**config.mk**
```make
export PLATFORM = ihp-sg13g2
export DESIGN_NAME = fetch_stage_flat
export DESIGN_NICKNAME = d
export VERILOG_FILES = /design/src/rtl/fetch_stage_pkg.sv /design/src/rtl/fetch_stage_if.sv /design/src/rtl/fetch_skid_buffer.sv /design/src/rtl/fetch_stage.sv /design/src/flat_wrapper.sv
export SDC_FILE = /design/constraint.sdc
export NUM_CORES = 1
export LEC_CHECK = 0
export ABC_AREA = 1
export ABC_CLOCK_PERIOD_IN_PS = 4700
export BUFFER_PORTS_ARGS = -buffer_cell sg13g2_buf_2
export CELL_PAD_IN_SITES_DETAIL_PLACEMENT = 1
export CELL_PAD_IN_SITES_GLOBAL_PLACEMENT = 1
export CORE_UTILIZATION = 45
export CTS_CLUSTER_DIAMETER = 80
export DETAILED_ROUTE_END_ITERATION = 6
export GPL_ROUTABILITY_DRIVEN = 0
export PLACE_DENSITY = 0.95
export SETUP_SLACK_MARGIN = 0.2
export SYNTH_ARGS = -nofsm -noshare
export SYNTH_HDL_FRONTEND = slang
export SYNTH_SLANG_ARGS = --single-unit
```
**constraint.sdc**
```tcl
create_clock -name clk -period 4.7 [get_ports clk]
set_input_delay 0.235 -clock clk [delete_from_list [all_inputs] [get_ports clk]]
set_output_delay 0.235 -clock clk [all_outputs]
set_load 0.02 [all_outputs]
```
**src/rtl/fetch_stage_pkg.sv**
```systemverilog
// Fetch stage shared types: FSM states, IF/ID and skid bundles.
// Also holds the default NOP word and PC increment.
package fetch_stage_pkg;

  typedef enum logic [1:0] {
    FETCH = 2'd0,
    HOLD  = 2'd1,
    DRAIN = 2'd2
  } state_e;

  localparam logic [31:0] NOP_DEFAULT = 32'h0000_0000;
  localparam logic [31:0] PC_INC      = 32'd4;

  typedef struct packed {
    logic [31:0] instr;
    logic [31:0] pc;
  } skid_t;

  typedef struct packed {
    logic        valid;
    logic [31:0] instr;
    logic [31:0] pc;
    logic [31:0] pc_plus4;
  } if_id_t;

  function automatic logic [31:0] align_pc(input logic [31:0] a);
    return {a[31:2], 2'b00};
  endfunction

endpackage

```
**src/rtl/fetch_stage_if.sv**
```systemverilog
// Instruction memory bus between fetch and imem.
// Single outstanding request; addr held until rvalid.
interface fetch_stage_if;
  logic        imem_req;
  logic [31:0] imem_addr;
  logic        imem_rvalid;
  logic [31:0] imem_rdata;

  modport master (
    output imem_req,
    output imem_addr,
    input  imem_rvalid,
    input  imem_rdata
  );

  modport slave (
    input  imem_req,
    input  imem_addr,
    output imem_rvalid,
    output imem_rdata
  );
endinterface

```
**src/rtl/fetch_skid_buffer.sv**
```systemverilog
// One-entry {instr, pc} skid register for downstream stalls.
// Clear wins over load.
module fetch_skid_buffer
  import fetch_stage_pkg::*;
(
  input  logic  clk,
  input  logic  reset,
  input  logic  load_i,
  input  logic  clear_i,
  input  skid_t entry_i,
  output logic  full_o,
  output skid_t entry_o
);

  logic  full_q;
  skid_t entry_q;

  always_ff @(posedge clk or posedge reset) begin
    if (reset) begin
      full_q  <= 1'b0;
      entry_q <= '0;
    end else if (clear_i) begin
      full_q  <= 1'b0;
    end else if (load_i) begin
      full_q  <= 1'b1;
      entry_q <= entry_i;
    end
  end

  assign full_o  = full_q;
  assign entry_o = entry_q;

endmodule

```
**src/rtl/fetch_stage.sv**
```systemverilog
// Instruction fetch: owns PC, drives imem and the IF/ID register.
// Handles stalls via skid buffer and redirects via DRAIN.
module fetch_stage
  import fetch_stage_pkg::*;
#(
  parameter logic [31:0] RESET_PC  = 32'h0000_0000,
  parameter logic [31:0] NOP_INSTR = NOP_DEFAULT
) (
  input  logic          clk,
  input  logic          reset,
  input  logic          stall,
  input  logic          redirect,
  input  logic [31:0]   redirect_pc,
  fetch_stage_if.master imem,
  output logic          if_valid,
  output logic [31:0]   if_instruction,
  output logic [31:0]   if_pc,
  output logic [31:0]   if_pc_plus4
);

  state_e      state_q, state_d;
  logic [31:0] pc_q, pc_d;
  logic [31:0] req_q, req_d;
  if_id_t      ifid_q, ifid_d;

  logic        skid_load;
  logic        skid_clear;
  logic        skid_full;
  skid_t       skid_in;
  skid_t       skid_out;

  logic [31:0] tgt;
  logic [31:0] drain_pc;
  logic        can_load;
  logic        consumed;

  assign tgt      = align_pc(redirect_pc);
  assign can_load = !ifid_q.valid || !stall;
  assign consumed = ifid_q.valid && !stall;
  assign drain_pc = redirect ? tgt : pc_q;

  assign skid_in.instr = imem.imem_rdata;
  assign skid_in.pc    = req_q;

  fetch_skid_buffer u_skid (
    .clk     (clk),
    .reset   (reset),
    .load_i  (skid_load),
    .clear_i (skid_clear),
    .entry_i (skid_in),
    .full_o  (skid_full),
    .entry_o (skid_out)
  );

  always_ff @(posedge clk or posedge reset) begin
    if (reset) begin
      state_q <= FETCH;
      pc_q    <= RESET_PC;
      req_q   <= RESET_PC;
      ifid_q  <= '{valid: 1'b0, instr: NOP_INSTR,
                   pc: 32'h0, pc_plus4: 32'h0};
    end else begin
      state_q <= state_d;
      pc_q    <= pc_d;
      req_q   <= req_d;
      ifid_q  <= ifid_d;
    end
  end

  always_comb begin
    state_d    = state_q;
    pc_d       = pc_q;
    req_d      = req_q;
    ifid_d     = ifid_q;
    skid_load  = 1'b0;
    skid_clear = 1'b0;
    unique case (state_q)
      FETCH: begin
        if (imem.imem_rvalid) begin
          if (redirect) begin
            pc_d         = tgt;
            req_d        = tgt;
            ifid_d.valid = 1'b0;
          end else if (can_load) begin
            ifid_d = '{valid: 1'b1,
                       instr: imem.imem_rdata,
                       pc: req_q,
                       pc_plus4: req_q + PC_INC};
            pc_d   = req_q + PC_INC;
            req_d  = req_q + PC_INC;
          end else begin
            skid_load = 1'b1;
            pc_d      = req_q + PC_INC;
            state_d   = HOLD;
          end
        end else if (redirect) begin
          // request already in flight; its response must be dropped
          pc_d         = tgt;
          ifid_d.valid = 1'b0;
          state_d      = DRAIN;
        end else if (consumed) begin
          ifid_d.valid = 1'b0;
        end
      end
      HOLD: begin
        if (redirect) begin
          skid_clear   = 1'b1;
          ifid_d.valid = 1'b0;
          pc_d         = tgt;
          req_d        = tgt;
          state_d      = FETCH;
        end else if (!stall && skid_full) begin
          skid_clear = 1'b1;
          ifid_d = '{valid: 1'b1,
                     instr: skid_out.instr,
                     pc: skid_out.pc,
                     pc_plus4: skid_out.pc + PC_INC};
          req_d   = pc_q;
          state_d = FETCH;
        end
      end
      DRAIN: begin
        ifid_d.valid = 1'b0;
        pc_d         = drain_pc;
        if (imem.imem_rvalid) begin
          req_d   = drain_pc;
          state_d = FETCH;
        end
      end
      default: state_d = FETCH;
    endcase
  end

  assign imem.imem_req  = !reset && (state_q != HOLD);
  assign imem.imem_addr = req_q;

  assign if_valid       = ifid_q.valid;
  assign if_instruction = ifid_q.valid ? ifid_q.instr : NOP_INSTR;
  assign if_pc          = ifid_q.pc;
  assign if_pc_plus4    = ifid_q.pc_plus4;

endmodule

```
**src/flat_wrapper.sv**
```systemverilog
// flat-port wrapper written by rule: the top's interface ports become plain ports
module fetch_stage_flat import fetch_stage_pkg::*;
#(
  parameter logic [31:0] RESET_PC  = 32'h0000_0000,
  parameter logic [31:0] NOP_INSTR = NOP_DEFAULT
)
  (clk, reset, stall, redirect, redirect_pc, if_valid, if_instruction, if_pc, if_pc_plus4, imem_imem_req, imem_imem_addr, imem_imem_rvalid, imem_imem_rdata);
  fetch_stage_if imem_i ();
  input  logic clk;
  input  logic reset;
  input  logic stall;
  input  logic redirect;
  input  logic [31:0] redirect_pc;
  output logic if_valid;
  output logic [31:0] if_instruction;
  output logic [31:0] if_pc;
  output logic [31:0] if_pc_plus4;
  output wire logic [$bits(imem_i.imem_req)-1:0] imem_imem_req;
  output wire logic [$bits(imem_i.imem_addr)-1:0] imem_imem_addr;
  input wire logic [$bits(imem_i.imem_rvalid)-1:0] imem_imem_rvalid;
  input wire logic [$bits(imem_i.imem_rdata)-1:0] imem_imem_rdata;
  assign imem_imem_req = imem_i.imem_req;
  assign imem_imem_addr = imem_i.imem_addr;
  assign imem_i.imem_rvalid = imem_imem_rvalid;
  assign imem_i.imem_rdata = imem_imem_rdata;
  fetch_stage #(.RESET_PC(RESET_PC), .NOP_INSTR(NOP_INSTR)) u_core (.clk(clk), .reset(reset), .stall(stall), .redirect(redirect), .redirect_pc(redirect_pc), .imem(imem_i), .if_valid(if_valid), .if_instruction(if_instruction), .if_pc(if_pc), .if_pc_plus4(if_pc_plus4));
endmodule
```
==> results of run 1 <==
synth_stat cells:
library cell	count	area, sq um
nand2_1	334	2420
o21ai_1	289	2620
dfrbpq_1	226	11100
inv_1	220	1200
buf_1	153	1110
a21oi_1	133	1210
nor2_1	77	559
a22oi_1	30	325
nand3_1	27	245
nor3_1	22	200
xnor2_1	18	261
nand2b_1	12	109
nand4_1	9	98.0
a21o_1	8	102
nor3_2	8	131
and2_1	6	54.4
buf_4	6	87.1
buf_8	6	142
nand2_2	6	65.3
nor2_2	5	54.4
mux2_1	3	54.4
buf_2	2	18.1
inv_2	2	14.5
and3_1	1	12.7
nand3b_1	1	12.7
nor2b_1	1	9.07
nor4_1	1	10.9
xor2_1	1	14.5
stage by stage:
stage	worst slack (ns)	hold WS (ns)	cells	util	instance area (sq um)
after floorplan	0.433	0.265	1607	-	22200
after global placement	1.79	0.277	1799	0.490	23800
after detailed placement	1.42	0.281	1799	0.490	23800
after CTS	1.26	0.0973	1841	0.525	25500
after global routing	0.916	0.0909	1841	0.525	25500
final	1.13	0.121	1841	0.525	25500
sequential cells by signal, indices dropped and copies added (netlist names):
register / flops
u_core.ifid_q: 32
u_core.if_pc: 30
u_core.if_valid: 1
u_core.imem.imem_addr: 32
u_core.u_skid.full_o: 1
u_core.u_skid.entry_o: 64
u_core.state_q: 2
u_core.pc_q: 32
u_core.if_pc_plus4: 32
how the worst max path moves through the flow:
| stage | startpoint | to | slack (ns) | depth (start not counted) |
|---|---|---|---|---|
| final | u_core.imem.imem_addr[4]$_DFFE_PP0P_ | u_core.if_pc_plus4[28]$_DFFE_PP0P_ | 1.13 | 16 |
| after global routing | u_core.imem.imem_addr[4]$_DFFE_PP0P_ | u_core.if_pc_plus4[28]$_DFFE_PP0P_ | 0.92 | 16 |
| after CTS | u_core.imem.imem_addr[4]$_DFFE_PP0P_ | u_core.if_pc_plus4[28]$_DFFE_PP0P_ | 1.26 | 16 |
| after detailed placement | u_core.imem.imem_addr[4]$_DFFE_PP0P_ | u_core.imem.imem_addr[31]$_DFFE_PP0P_ | 1.42 | 15 |
| after global placement | u_core.imem.imem_addr[4]$_DFFE_PP0P_ | u_core.imem.imem_addr[31]$_DFFE_PP0P_ | 1.79 | 16 |
| after floorplan | reset | u_core.if_pc[10]$_DFFE_PP0P_ | 0.43 | 1 |
critical path: cells and delay by family, from the launching register on:
| kind | cells | cell delay [ns] |
|---|---|---|
| DFF | 1 | 0.24 |
| and+or+nand+nor | 14 | 2.96 |
| buffers and inverters | 1 | 0.07 |
| AOI/OAI and AO/OA | 1 | 0.15 |
where the power goes:
group	internal [mW]	switching, mW	total (mW)
Clock	1.16	0.596	1.76
Sequential	3.80	0.414	4.22
Combinational	0.721	1.39	2.11
layout make-up:
cell class / count / area, sq um
Clock buffer: 42 / 1710
Fill cell: 3460 / 23100
Inverter: 222 / 1210
Multi-Input combinational cell: 992 / 8570
Sequential cell: 226 / 11100
Timing Repair Buffer: 359 / 2960
metal layers:
layer   routed length, um  global-route usage  part of all wire
Metal3              24900               0.170              0.44
Metal5                 33                   0           0.00058
Metal4               3440              0.0114             0.060
Metal2              28700               0.277              0.50
logic make-up after synthesis:
logic type      share of synthesized area
mux                               0.00245
simple gates                        0.179
xor+xnor                           0.0124
buf+inv                             0.116
flops                               0.498
compound gates                      0.192
==> flow_metrics.tcl, run 1 <==
set metrics [dict create \
    maxSlewHeadroom 0.833 \
    layout_common_cells "nand2_1 (334), o21ai_1 (289), dfrbpq_1 (226)" \
    ctsResizeCount 0 \
    hp-start "imem_imem_rdata[23]" \
    dpl.hpwl_um 43100 \
    setup_violations 0 \
    vias 11800 \
    dieArea_sq_mm 0.0661 \
    grt_max_degree 9 \
    fmax_mhz 280 \
    r2r-start "u_core.imem.imem_addr[4]$_DFFE_PP0P_" \
    drv_fanout 0 \
    rsz0062_at_grt "no" \
    hold_buffers 0 \
    yosysSeqAreaShare 0.498 \
    powerDensity_mw_per_mm2 317 \
    layout_commonest_cell "nand2_1" \
    antenna_cells 0 \
    fin_skew_ns 0.0115 \
    cts_setup_buffers 0 \
    syn_inst 1607 \
    timing.rr.end "u_core.if_pc_plus4[28]$_DFFE_PP0P_" \
    drive_gt1_frac 0.141 \
    totalWireLength_um 57100 \
    pin_count 199 \
    grt_overflow_total 0 \
    synthToLayoutAreaGrowth_pct 14.9 \
    outcome "complete, no violations" \
    start_util 0.457 \
    cts.sinks 226 \
    core_region_area_sq_mm 0.0486 \
    wire_per_inst_um 31.0 \
    cts_max_level 3 \
    synth_warnings 1 \
    grt_pass1_wl_um 86300 \
    tightest_slew_ns 0.418 \
    rows 58 \
    r2r_slack_ns 1.13 \
    r2r_cells 16 \
    viasPerCell 6.40 \
    crit_type "flip-flop to flip-flop" \
    max_stage_delay_ns 0.37 \
    grt_pass1_vias 11900 \
    tap-cell-count 0 \
    cpMaxStageDelayCell "nand4_1" \
    hold_end "u_core.u_skid.entry_o[55]$_DFFE_PP0P_" \
    yosysUniqueCellTypes 28 \
    path_clk_slew_ns 0.03 \
    io_buffers 196 \
    grt.total_usage 0.112 \
    period_minus_slack_ns 3.57 \
    die_w_um 257 \
    cts_tree "built" \
    hold_viol_final 0 \
    ir_drop_uv 3500 \
    synth-seq-cells 226 \
    drc_errors 0 \
    ant_nets 0 \
    fin_nets 1908 \
    p_leak_nw 1380 \
    finalPower_mw 8.09 \
    clock_path_buffers 3 \
    min_path_cells 3 \
    synthesis.nets 1676 \
    min_period_over_period 0.760 \
    crit_chain "inv_2 -> nor3_2 -> nand4_1 -> nor3_2 -> nand4_1 -> nor3_2 -> nand4_1 -> nor3_2 -> nand4_1 -> nor2_2 -> nand2_1 -> nand2b_1 -> nand2_1 -> a21oi_1 -> nand2_1 -> nand2_1" \
    dr.pass1.iters 4 \
    synth_area_sq_mm 0.0222 \
    antenna_found_initial 0 \
    start_kind "flip-flop" \
    clk_latency_ns 0.29 \
    die_h_um 257 \
    cts_made_buffers 38 \
    slew_violations 0 \
    fin_tns_setup_ns 0 \
    hold_path.class "input port to flip-flop" \
    end_kind "flip-flop" \
    arrival_ns 3.74 \
    cts_root_buf "buf_8" \
    synth.avg_cell_area_sq_um 13.8 \
    crit_fanout 5 \
    drt_iter0_drc 830 \
    drv_cap 0 \
    required_ns 4.87 \
]
Power figures use the tool's default switching activity.
==> run 2, diff against run 1 <==
--- a/config.mk
+++ b/config.mk
@@ -6,7 +6,7 @@
 export NUM_CORES = 1
 export LEC_CHECK = 0
 export ABC_AREA = 1
-export ABC_CLOCK_PERIOD_IN_PS = 4700
+export ABC_CLOCK_PERIOD_IN_PS = 3300
 export BUFFER_PORTS_ARGS = -buffer_cell sg13g2_buf_2
 export CELL_PAD_IN_SITES_DETAIL_PLACEMENT = 1
 export CELL_PAD_IN_SITES_GLOBAL_PLACEMENT = 1
==> constraint.sdc (replaced) <==
create_clock -name clk -period 3.3 [get_ports clk]
set_input_delay 0.165 -clock clk [delete_from_list [all_inputs] [get_ports clk]]
set_output_delay 0.165 -clock clk [all_outputs]
set_load 0.02 [all_outputs]
==> flow_metrics.tcl, run 2 (synthesized netlist as in run 1, its figures left out) <==
set metrics [dict create \
    dr.pass1.iters 5 \
    drt_iter0_drc 660 \
    die_h_um 257 \
    dieArea_sq_mm 0.0661 \
    cts.sinks 226 \
    arrival_ns 3.11 \
    top_usage_layer "Metal2" \
    setup_violations 0 \
    grt_max_degree 9 \
    grt_pass1_vias 11900 \
    outcome "complete, no violations" \
    core_region_area_sq_mm 0.0486 \
    maxSlewHeadroom 0.760 \
    final_cells 1868 \
    powerDensity_mw_per_mm2 447 \
    viasPerCell 6.27 \
    wire_per_inst_um 30.3 \
    drc_errors 0 \
    synthToLayoutAreaGrowth_pct 15.9 \
    totalWireLength_um 56700 \
    required_ns 3.47 \
    layout_commonest_cell "nand2_1" \
    start_util 0.457 \
    dpl.hpwl_um 43500 \
    final_util 0.529 \
    period_minus_slack_ns 2.94 \
    p_leak_nw 1370 \
    cts_max_level 3 \
    vias 11700 \
    tightest_slew_ns 0.601 \
    seq_power_share 0.523 \
    drv_cap 0 \
    clkPwrFrac 0.216 \
    p_int_mw 8.08 \
    dr_wl_metal3_um 25200 \
    rsz0062_at_grt "yes" \
    crit_fanout 7 \
    switchingPower_mw 3.42 \
    path_clk_slew_ns 0.03 \
    crit_type "flip-flop to flip-flop" \
    hold_path.class "input port to flip-flop" \
    cts_tree "built" \
    grtUsagemetal4 0.00465 \
    fmax_mhz 340 \
    antenna_found_initial 0 \
    largest_register_ff_count 64 \
    rows 58 \
    pwr-share-comb 0.261 \
    die_w_um 257 \
    hold_viol_final 0 \
    grt.total_usage 0.110 \
    fin_tns_setup_ns 0 \
    ant_nets 0 \
    cts_root_buf "buf_8" \
    start_kind "flip-flop" \
    drv_fanout 0 \
    dp.cells 1809 \
    drive_gt1_frac 0.143 \
    fin_nets 1933 \
    metal4_length_um 2630 \
    io_buffers 196 \
    use_metal2 0.273 \
    cts_made_buffers 38 \
    fin_hold_ws_ns 0.0521 \
    finalPower_mw 11.5 \
    clk_latency_ns 0.29 \
    ir_drop_uv 9550 \
    min_period_over_period 0.891 \
    wirelength_metal2_um 28800 \
    grt_util_metal3 0.173 \
    layout_common_cells "nand2_1 (334), o21ai_1 (289), dfrbpq_1 (226)" \
    grt_overflow_total 0 \
    clock_path_buffers 3 \
    antenna_cells 0 \
    end_kind "flip-flop" \
    pin_count 199 \
    grt_pass1_wl_um 85200 \
    tap-cell-count 0 \
    netSwitchingFraction 0.297 \
    hold_buffers 0 \
    fin_skew_ns 0.0119 \
    slew_violations 0 \
]
[run 2: cell types whose count changed in the layout (fill, tap and decap cells not counted)]
cell,change
buf_16,-1
inv_2,+2
buf_1,+20
buf_4,+1
nor3_2,+1
buf_8,+2
nor3_1,-1
buf_2,+3
[run 2: metrics by stage]
stage	area, sq um	setup slack [ns]
2_1_floorplan	22200	0.887
3_3_place_gp	23900	0.443
3_5_place_dp	23900	0.278
4_1_cts	25600	0.263
5_1_grt	25700	0.132
6_report	25700	0.361
[run 2: per-layer routing]
layer | vias to the layer above | share of wire
Metal3 | 374 | 0.44
Metal5 | - | 0.00030
Metal4 | 2 | 0.046
Metal2 | 5527 | 0.51
Metal1 | 5807 | -
[run 2: worst max-delay path, cell delays in order, from the launching register on]
cell,delay [ns]
dfrbpq_1,0.21
nand2_1,0.10
nor2_2,0.09
nand2_1,0.10
nor2_2,0.11
nand3_1,0.17
nor3_2,0.16
nand2_2,0.10
nor2_2,0.09
nand3_1,0.09
buf_4,0.10
nor3_2,0.15
nand4_1,0.24
nor3_2,0.22
nand4_1,0.23
nor3_2,0.16
buf_8,0.11
nand3_1,0.09
nand2_1,0.07
nand2_1,0.09
nor2_1,0.09
nor2_1,0.05
[run 2: power by group through the flow]
stage	Clock (mW)	Combinational, mW	Sequential, mW
floorplan	0	1.93	5.90
global placement	0	2.80	5.94
detailed placement	0	2.95	6.01
CTS	2.49	3.02	6.01
global route	2.59	3.32	6.11
finish	2.48	3.01	6.01
[run 2: path summary, 6_finish.rpt]
| path | startpoint | end | slack, ns | depth (start not counted) |
|---|---|---|---|---|
| min in group asynchronous | reset | u_core.if_pc_plus4[3]$_DFFE_PP0P_ | 0.34 | 3 |
| max | u_core.u_skid.entry_o[3]$_DFFE_PP0P_ | u_core.if_pc_plus4[30]$_DFFE_PP0P_ | 0.36 | 21 |
| max in group asynchronous | reset | u_core.if_pc_plus4[29]$_DFFE_PP0P_ | 2.10 | 6 |
| min | imem_imem_rdata[24] | u_core.u_skid.entry_o[56]$_DFFE_PP0P_ | 0.05 | 3 |
| min reg2reg | u_core.ifid_q[76]$_DFFE_PP0P_ | u_core.ifid_q[76]$_DFFE_PP0P_ | 0.29 | 2 |
| max reg2reg | u_core.u_skid.entry_o[3]$_DFFE_PP0P_ | u_core.if_pc_plus4[30]$_DFFE_PP0P_ | 0.36 | 21 |
[run 2: cell type report]
class / count / area (sq um)
sequential: 226 / 11100
fill: 3463 / 22900
clock buffer: 42 / 1690
inverter: 222 / 1210
timing repair buffer: 384 / 3170
multi-input combinational: 992 / 8580
clock inverter: 2 / 12.7
[run 2: what timing repair did]
| item | in CTS | in global routing |
|---|---|---|
| setup buffers | 1 | 14 |
| gates resized for setup | 1 | 0 |
| pin swaps | 2 | 6 |
| endpoints found under the setup margin | 4 | 15 |
==> run 3, diff against run 2 <==
--- a/config.mk
+++ b/config.mk
@@ -18,4 +18,5 @@
 export SETUP_SLACK_MARGIN = 0.2
 export SYNTH_ARGS = -nofsm -noshare
 export SYNTH_HDL_FRONTEND = slang
+export SYNTH_HIERARCHICAL = 1
 export SYNTH_SLANG_ARGS = --single-unit
==> flow_metrics.tcl, run 3 <==
set metrics [dict create \
    outcome "complete, no violations" \
    cts_root_buf "buf_8" \
    tightest_slew_ns 0.440 \
    fillers 3594 \
    wire_per_inst_um 34.7 \
    r2r-start "u_core/u_skid/entry_o[2]$_DFFE_PP0P_" \
    grt.total_usage 0.120 \
    fin_nets 1980 \
    cts_made_buffers 38 \
    core_region_area_sq_mm 0.0502 \
    die_w_um 261 \
    clkPwrFrac 0.218 \
    startpoint "u_core/u_skid/entry_o[2]$_DFFE_PP0P_" \
    grt_pass1_wl_um 95200 \
    hold_path.class "input port to flip-flop" \
    fin_ws_ns 0.207 \
    p_leak_nw 1420 \
    layout_commonest_cell "nand2_1" \
    drt_iter0_drc 960 \
    dieArea_sq_mm 0.0679 \
    seq_power_share 0.520 \
    synth_top_area_frac 0.484 \
    fmax_mhz 323 \
    synth_ff_type "dfrbpq_1" \
    period_minus_slack_ns 3.09 \
    hp-start "imem_imem_rdata[7]" \
    antenna_found_initial 0 \
    netSwitchingFraction 0.305 \
    drive_gt1_frac 0.145 \
    cts_tree "built" \
    final_util 0.523 \
    drv_fanout 0 \
    synthesis.nets 1722 \
    metal4_length_um 5730 \
    synth_area_sq_mm 0.0229 \
    switchingPower_mw 3.49 \
    clk_latency_ns 0.30 \
    final_cells 1915 \
    die_h_um 261 \
    dp.cells 1854 \
    dpl.hpwl_um 46000 \
    path_clk_slew_ns 0.03 \
    pwr-share-comb 0.262 \
    drc_errors 0 \
    ir_drop_uv 6540 \
    tap-cell-count 0 \
    synth.avg_cell_area_sq_um 13.8 \
    drv_cap 0 \
    arrival_ns 3.25 \
    cts.sinks 226 \
    maxSlewHeadroom 0.824 \
    layout_common_cells "nand2_1 (296), dfrbpq_1 (226), a21oi_1 (208)" \
    powerDensity_mw_per_mm2 436 \
    grt_max_degree 9 \
    viasPerCell 6.86 \
    p_int_mw 7.95 \
    synth.most_common_cell "nand2_1" \
    synth_warnings 5 \
    grt_pass1_vias 12600 \
    ant_nets 0 \
    end_kind "flip-flop" \
    synth_area_leaders "dfrbpq_1 (48%), nand2_1 (9.4%), a21oi_1 (8.2%)" \
    start_util 0.456 \
    hold_viol_final 0 \
    wirelength_metal2_um 33300 \
    synthToLayoutAreaGrowth_pct 14.7 \
    fin_hold_ws_ns 0.0550 \
    slew_violations 0 \
    finalPower_mw 11.4 \
    yosysUniqueCellTypes 31 \
    io_buffers 196 \
    syn_inst 1653 \
    synth_common_cells "nand2_1 (296), dfrbpq_1 (226), a21oi_1 (208)" \
    crit_type "flip-flop to flip-flop" \
    postLayoutCellArea_sq_mm 0.0263 \
    clock_path_buffers 3 \
    required_ns 3.46 \
    rsz0062_at_grt "no" \
    pin_count 199 \
    crit_fanout 4 \
    synth_top_area_cell "dfrbpq_1" \
    min_period_over_period 0.937 \
    totalWireLength_um 66400 \
    fin_tns_setup_ns 0 \
    postPlaceCellArea_sq_mm 0.0244 \
    synth-seq-cells 226 \
    cts_max_level 3 \
    fin_skew_ns 0.00783 \
    largest_register_ff_count 64 \
    dr.pass1.iters 5 \
    yosysSeqAreaShare 0.484 \
    dr_wl_metal3_um 27200 \
    vias 13100 \
    post-place-ws_ns 0.268 \
    antenna_cells 0 \
    start_kind "flip-flop" \
    rows 59 \
    hold_buffers 0 \
    grt_overflow_total 0 \
    setup_violations 0 \
]
## run 3: cells by family (layout without fill, tap and decap cells)
kind of cell    count (synthesis)  in the layout  share of synthesized area
simple gates                  600            600                      0.211
compound gates                428            428                      0.174
buf+inv                       376            638                      0.117
flops                         226            226                      0.484
xor+xnor                       20             20                     0.0127
mux                             3              3                    0.00238
## run 3: path summary, 6_finish.rpt
path / endpoint / slack, ns / depth (start not counted)
min in group asynchronous: u_core/if_pc_plus4[5]$_DFFE_PP0P_ / 0.19 / 2
worst max register to register: u_core/if_pc_plus4[30]$_DFFE_PP0P_ / 0.21 / 22
worst min-delay path: u_core/u_skid/entry_o[39]$_DFFE_PP0P_ / 0.06 / 3
max in group asynchronous: u_core/u_skid/entry_o[33]$_DFFE_PP0P_ / 2.17 / 5
worst min register to register: u_core/u_skid/entry_o[39]$_DFFE_PP0P_ / 0.28 / 2
worst max-delay path: u_core/if_pc_plus4[30]$_DFFE_PP0P_ / 0.21 / 22
## run 3: cell type report
| cell class | count | area [sq um] | area share |
|---|---|---|---|
| clock buffer | 42 | 1690 | 0.0642 |
| clock inverter | 2 | 12.7 | 0.000484 |
| inverter | 208 | 1150 | 0.0439 |
| multi-input combinational | 1051 | 9170 | 0.349 |
| sequential | 226 | 11100 | 0.422 |
| timing repair buffer | 386 | 3170 | 0.121 |
## run 3: power groups by stage
stage	Clock [mW]	Sequential, mW	Combinational, mW
6_report	2.50	5.95	3.00
3_5_place_dp	0	5.92	2.83
4_1_cts	2.49	5.93	2.94
5_1_grt	2.59	6.04	3.26
3_3_place_gp	0	5.87	2.68
2_1_floorplan	0	5.77	1.85
## run 3: critical path: stages (launching register included)
cell and delay, ns:
dfrbpq_1 0.20, nand2_1 0.10, nor2_1 0.13, nand2_2 0.10
nor2_1 0.13, nand2_2 0.09, nor2_1 0.13, nand2_2 0.10
nor2_2 0.12, nand2_2 0.10, nor2_1 0.13, nand2_2 0.11
nor3_2 0.12, nand2_2 0.11, nor2_2 0.11, nand2_2 0.14
nor3_2 0.18, nand3_1 0.17, buf_1 0.14, nor4_1 0.17
xnor2_1 0.15, nand2_1 0.11, a21oi_1 0.12
## run 3: repair_timing
action,in CTS,in global routing
endpoints found under the setup margin,1,20
setup buffers,2,15
pin swaps,0,5
gates resized for setup,0,3
## run 3: routing by layer
| metal | global-route usage | up-vias | part of all wire |
|---|---|---|---|
| Metal3 | 0.173 | 797 | 0.41 |
| Metal1 | - | 5990 | - |
| Metal4 | 0.00744 | 20 | 0.086 |
| Metal5 | 0 | - | 0.0031 |
| Metal2 | 0.314 | 6333 | 0.50 |
